## config.mk

```make
export PLATFORM = asap7
export DESIGN_NAME = id_stage_hazard_pipe
export DESIGN_NICKNAME = d
export VERILOG_FILES = /design/src/rtl/id_stage_hazard_pipe.sv
export SDC_FILE = /design/constraint.sdc
export NUM_CORES = 2
export LEC_CHECK = 0
export ABC_AREA = 1
export BUFFER_PORTS_ARGS = -buffer_cell BUFx2_ASAP7_75t_R
export CORE_AREA = 1 1 35 60.7
export CORNER = TC
export CTS_CLUSTER_DIAMETER = 15
export DETAILED_ROUTE_END_ITERATION = 12
export DIE_AREA = 0 0 36 61.7
export GPL_TIMING_DRIVEN = 1
export PLACE_DENSITY = 0.74
export SLEW_MARGIN = 20
export SYNTH_ARGS = -nofsm -noshare
export SYNTH_HDL_FRONTEND = slang
export SYNTH_SLANG_ARGS = --single-unit
```

## constraint.sdc

```tcl
# times in ps, capacitances in fF
create_clock -name clk -period 9790 [get_ports clk]
set_clock_uncertainty 15 [all_clocks]
set_input_delay 2447.5 -clock clk [delete_from_list [all_inputs] [get_ports clk]]
set_output_delay 2447.5 -clock clk [all_outputs]
set_load 5 [all_outputs]
```

## src/rtl/id_stage_hazard_pipe.sv

```systemverilog
// id_stage_hazard_pipe: MIPS decode stage with hazard detection and ID/EX register (define ID_BYPASS_EN for write-back to ID bypass)
module id_stage_hazard_pipe #(
  parameter int DATA_W = 32,
  parameter int PC_W = 10,
  parameter int REG_ADDR_W = 5
) (
  input  logic                  clk,
  input  logic                  reset,
  input  logic [PC_W-1:0]       if_id_pc_plus4,
  input  logic [31:0]           if_id_instr,
  input  logic                  flush,
  input  logic                  wb_reg_write,
  input  logic [REG_ADDR_W-1:0] wb_write_addr,
  input  logic [DATA_W-1:0]     wb_write_data,
  output logic                  stall,
  output logic                  branch_taken,
  output logic [PC_W-1:0]       branch_address,
  output logic                  jump,
  output logic [PC_W-1:0]       jump_address,
  output logic [DATA_W-1:0]     ex_reg1,
  output logic [DATA_W-1:0]     ex_reg2,
  output logic [DATA_W-1:0]     ex_imm,
  output logic [REG_ADDR_W-1:0] ex_rs,
  output logic [REG_ADDR_W-1:0] ex_rt,
  output logic [REG_ADDR_W-1:0] ex_dest,
  output logic [1:0]            ex_alu_op,
  output logic                  ex_mem_to_reg,
  output logic                  ex_mem_read,
  output logic                  ex_mem_write,
  output logic                  ex_alu_src,
  output logic                  ex_reg_write
);
  logic [DATA_W-1:0] rf [2**REG_ADDR_W];
  logic [5:0] op;
  logic [REG_ADDR_W-1:0] rs, rt, rd, mem_dest;
  logic [DATA_W-1:0] rd1, rd2, imm;
  logic mem_mem_read, r_type, lw, sw, addi, beq, bne, branch, uses_rt;
  logic hit_ex, hit_mem, hazard_wb, bubble;
  assign op = if_id_instr[31:26];
  assign rs = REG_ADDR_W'(if_id_instr[25:21]);
  assign rt = REG_ADDR_W'(if_id_instr[20:16]);
  assign rd = REG_ADDR_W'(if_id_instr[15:11]);
  assign imm = DATA_W'($signed(if_id_instr[15:0]));
  assign r_type = op == 6'h00;
  assign lw = op == 6'h23;
  assign sw = op == 6'h2B;
  assign addi = op == 6'h08;
  assign beq = op == 6'h04;
  assign bne = op == 6'h05;
  assign branch = beq || bne;
  assign uses_rt = r_type || sw || branch;
  assign hit_ex = ex_dest != '0 && (ex_dest == rs || uses_rt && ex_dest == rt);
  assign hit_mem = mem_dest != '0 && (mem_dest == rs || uses_rt && mem_dest == rt);
`ifdef ID_BYPASS_EN
  assign rd1 = rs == '0 ? '0 : wb_reg_write && wb_write_addr == rs ? wb_write_data : rf[rs];
  assign rd2 = rt == '0 ? '0 : wb_reg_write && wb_write_addr == rt ? wb_write_data : rf[rt];
  assign hazard_wb = 1'b0;
`else
  logic hit_wb;
  assign hit_wb = wb_write_addr != '0 && (wb_write_addr == rs || uses_rt && wb_write_addr == rt);
  assign rd1 = rs == '0 ? '0 : rf[rs];
  assign rd2 = rt == '0 ? '0 : rf[rt];
  assign hazard_wb = wb_reg_write && hit_wb;
`endif
  assign stall = !flush && (ex_mem_read && hit_ex || branch && (ex_reg_write && hit_ex || mem_mem_read && hit_mem) || hazard_wb);
  assign bubble = stall || flush;
  assign branch_taken = branch && !bubble && (beq ? rd1 == rd2 : rd1 != rd2);
  assign branch_address = if_id_pc_plus4 + {imm[PC_W-3:0], 2'b00};
  assign jump = op == 6'h02 && !bubble;
  assign jump_address = {if_id_instr[PC_W-3:0], 2'b00};
  always_ff @(posedge clk or posedge reset)
    if (reset) begin
      for (int i = 0; i < 2**REG_ADDR_W; i++) rf[i] <= '0;
      {mem_dest, mem_mem_read} <= '0;
      {ex_reg1, ex_reg2, ex_imm, ex_rs, ex_rt, ex_dest, ex_alu_op} <= '0;
      {ex_mem_to_reg, ex_mem_read, ex_mem_write, ex_alu_src, ex_reg_write} <= '0;
    end else begin
      if (wb_reg_write && wb_write_addr != '0) rf[wb_write_addr] <= wb_write_data;
      mem_dest <= ex_dest;
      mem_mem_read <= ex_mem_read;
      {ex_reg1, ex_reg2, ex_imm, ex_rs, ex_rt, ex_dest, ex_alu_op} <= bubble ? '0 :
        {rd1, rd2, imm, rs, rt, r_type ? rd : rt, r_type, branch};
      {ex_mem_to_reg, ex_mem_read, ex_mem_write, ex_alu_src, ex_reg_write} <= bubble ? '0 :
        {lw, lw, sw, lw || sw || addi, r_type || lw || addi};
    end
endmodule

```

==> metrics.cfg <==
[detailed_routing]
drc=0
totalWireLength_um=32900
dr_total_vias=83130
final_antenna_net_count=0
wl_per_cell_um=3.29
dr.pass1.iters=4
drtIter0Drc=1780
vias_per_cell=8.30

[timing]
period_needed_ps=5621
fin_crit_sh_pct=57.4
hold_slack_ps=43.9
setup_slack_ps=4169
final.setup.tns_ps=0
drv_slew=59
max_slew_margin_pct=-30.8
max_freq_mhz=178
rsz0062_at_grt=false
worstMarginPinSlew_ps=419
hold_viol_final=0
finalSetupViolCount=0

[final_layout]
area.growth.synth_to_final_pct=6.89
diodes=0
nNetsFinal=9508
fin_cells=10013
layout_commonest_cell=NOR2x1
final_cell_mix=NOR2x1 (1,470), DFFASRHQNx1 (1,099), TIEHIx1 (1,099)
drive_above_1_share_pct=13.1

[placed_design]
place_ws_ps=4192
port_buffers=217
gp_congestion=0.610
hpwl_um=20100
dp_cells=9894

[setup_path]
path_cells=BUFx2 > BUFx3 > INVx2 > BUFx3 > NOR2x1 > BUFx3 > INVx2 > BUFx3 > AOI21x1 > NAND2x1 > NAND3x1 > NOR2x1 > NOR2x1 > XOR2x2 > NAND2x1 > NOR2x1 > NAND2x1 > NOR2x1 > NAND3x1 > AOI21x1 > BUFx2
cpMostUsedCell=NOR2x1
cp-start-kind=input pin
path_buf_inv=8
ff2ff_path_depth=11
r2r_slack_ps=9192
rr_endpoint=ex_dest[2]
critPathKind=input pin to output pin
cp-end-kind=output pin
crit_arrival_ps=3158
path_delay_family=buffers and inverters
cp_max_fo=27
reg2reg_from=ex_dest[4]
crit_required_ps=7328
crit_path_max_incr_delay_ps=93
critPathSlowestCell=BUFx3

[floorplanning]
initial_core_util_pct=54.8
dieArea_um2=2220
coreArea_um2=2020
die_y_um=61.7
ios=224
die_width_um=36
rows=220

[cts]
hold_buffers=0
clockBufferDepth=3
clk_pin_slew_worst_paths_ps=17
insertion_delay_ps=107
cts_sinks=1099
htreeDepth=2
ctsResizeCount=0
tritoncts=done
numCtsBuffers=54
cts_setup_buffers=0
cts_root_buffer=BUFx16f

[yosys]
avgSynthCellArea_um2=0.129
synth.area.top_cells=DFFASRHQNx1 (38%), NOR2x1 (12%), NAND2x1 (8.4%)
synth_cell_types=42
syn_inst=8586
yosys_warnings=1
synth_area_um2=1110
yosysTopAreaCell=DFFASRHQNx1
yosysTopAreaCellShare_pct=37.7
yosysSeqAreaShare_pct=37.7
ys_ff_latch=1099

[global_route]
track_usage_pct=17.4
grt.overflow.total=0
grt_pass1_wl_um=46800
grt_pass1_vias=72799
grt_start_max_net_pins=126

[power]
power_density_nw_per_um2=341
irDropWorstVdd_v=0.000190
leakagePower_nw=776

[outcome]
status=finished with violations
violations=slew limit

[run]
drv_cap=0

[min_path]
min_from=ex_mem_read
hold_depth=1
worstHoldPathType=register to register
min_to=mem_mem_read

==> registers in the layout (all words and copies together) (netlist names), 2 cells and up <==
signal,cells
ex_dest,5
ex_rt,5
ex_reg2,32
mem_dest,5
ex_reg1,32
ex_imm,16
ex_rs,5
ex_alu_op,2
rf,992
==> per-stage QoR <==
step	area (um2)	total power [mW]	util, %
finish	1180	0.404	58.6
global route	1180	0.413	58.6
CTS	1180	0.401	58.3
detailed placement	1140	0.289	56.7
global placement	1140	0.288	56.7
floorplan	1150	0.279	-
==> where the power goes <==
| group | total (mW) | switching [mW] | leakage [nW] | internal (mW) |
|---|---|---|---|---|
| Sequential | 0.163 | 0.0220 | 190 | 0.141 |
| Clock | 0.114 | 0.0494 | 47.1 | 0.0644 |
| Combinational | 0.127 | 0.0742 | 539 | 0.0519 |
| Total | 0.404 | 0.146 | 776 | 0.257 |
==> logic make-up after synthesis <==
| group | synth area share, % |
|---|---|
| DFF | 37.7 |
| adders and majority gates | 0.111 |
| and+or+nand+nor | 24.1 |
| other | 0.00791 |
| AOI/OAI and AO/OA | 28.0 |
| xor gates and xnor gates | 1.27 |
| buffers and inverters | 8.90 |
==> synth_stat cells <==
library cell  number
NOR2x1          1470
DFFASRHQNx1     1099
NAND2x1         1068
AO21x1           841
INVx1            836
OAI21x1          799
AOI21x1          743
BUFx2            472
OA21x2           434
AND2x2           187
BUFx3            139
NAND3x1           87
XOR2x2            56
AND3x1            53
AOI211x1          49
BUFx6f            34
BUFx4             33
BUFx4f            27
XNOR2x2           26
NOR3x1            25
BUFx5             17
NAND2x2           11
OAI22x1           10
NOR2x2             9
AOI22x1            8
OR3x1              8
AND5x1             7
FAx1               6
BUFx12f            5
INVx2              5
AO22x1             4
XNOR2x1            4
AND4x1             3
OR2x2              3
INVx3              1
INVx4              1
INVx5              1
OR4x1              1
OR5x1              1
TIEHIx1            1
TIELOx1            1
XOR2x1             1
==> worst max-delay path by stage <==
stage	slack [ps]	startpoint	cells past startpoint	endpoint
after floorplan	4237	reset	1	ex_alu_op[0]
final	4169	if_id_instr[24]	21	branch_taken
after global routing	4160	if_id_instr[24]	21	branch_taken
after CTS	4191	if_id_instr[24]	21	branch_taken
after global placement	4189	if_id_instr[24]	21	branch_taken
after detailed placement	4192	if_id_instr[24]	21	branch_taken
==> worst register-to-register path, delay by kind of cell, from the launching register on <==
kind	cells	stage delay [ps]
flops	1	73
simple gates	4	257
buf+inv	3	161
compound gates	4	83
==> per-layer routing <==
| layer | vias to the layer above | share of wire, % | routed length, um | track usage, % |
|---|---|---|---|---|
| M1 | 27935 | - | - | - |
| M2 | 46853 | 27 | 8990 | 36.6 |
| M3 | 7638 | 53 | 17300 | 38.9 |
| M4 | 673 | 16 | 5320 | 4.70 |
| M5 | 23 | 3.9 | 1280 | 4.25 |
| M6 | 8 | 0.055 | 18 | 0.00275 |
| M7 | - | 0.021 | 7 | 0.0172 |
==> final cells by class <==
class / count / area, um2
clock buffers: 77 / 27.7
clock inverters: 22 / 3.18
fillers: 10461 / 835
inverters: 844 / 37.8
multi-input cells: 5914 / 591
flip-flops and latches: 1099 / 417
well taps: 551 / 16.1
tie cells: 1101 / 48.2
repair buffers: 405 / 41.8
No activity file was read; power rests on OpenSTA's default activity.
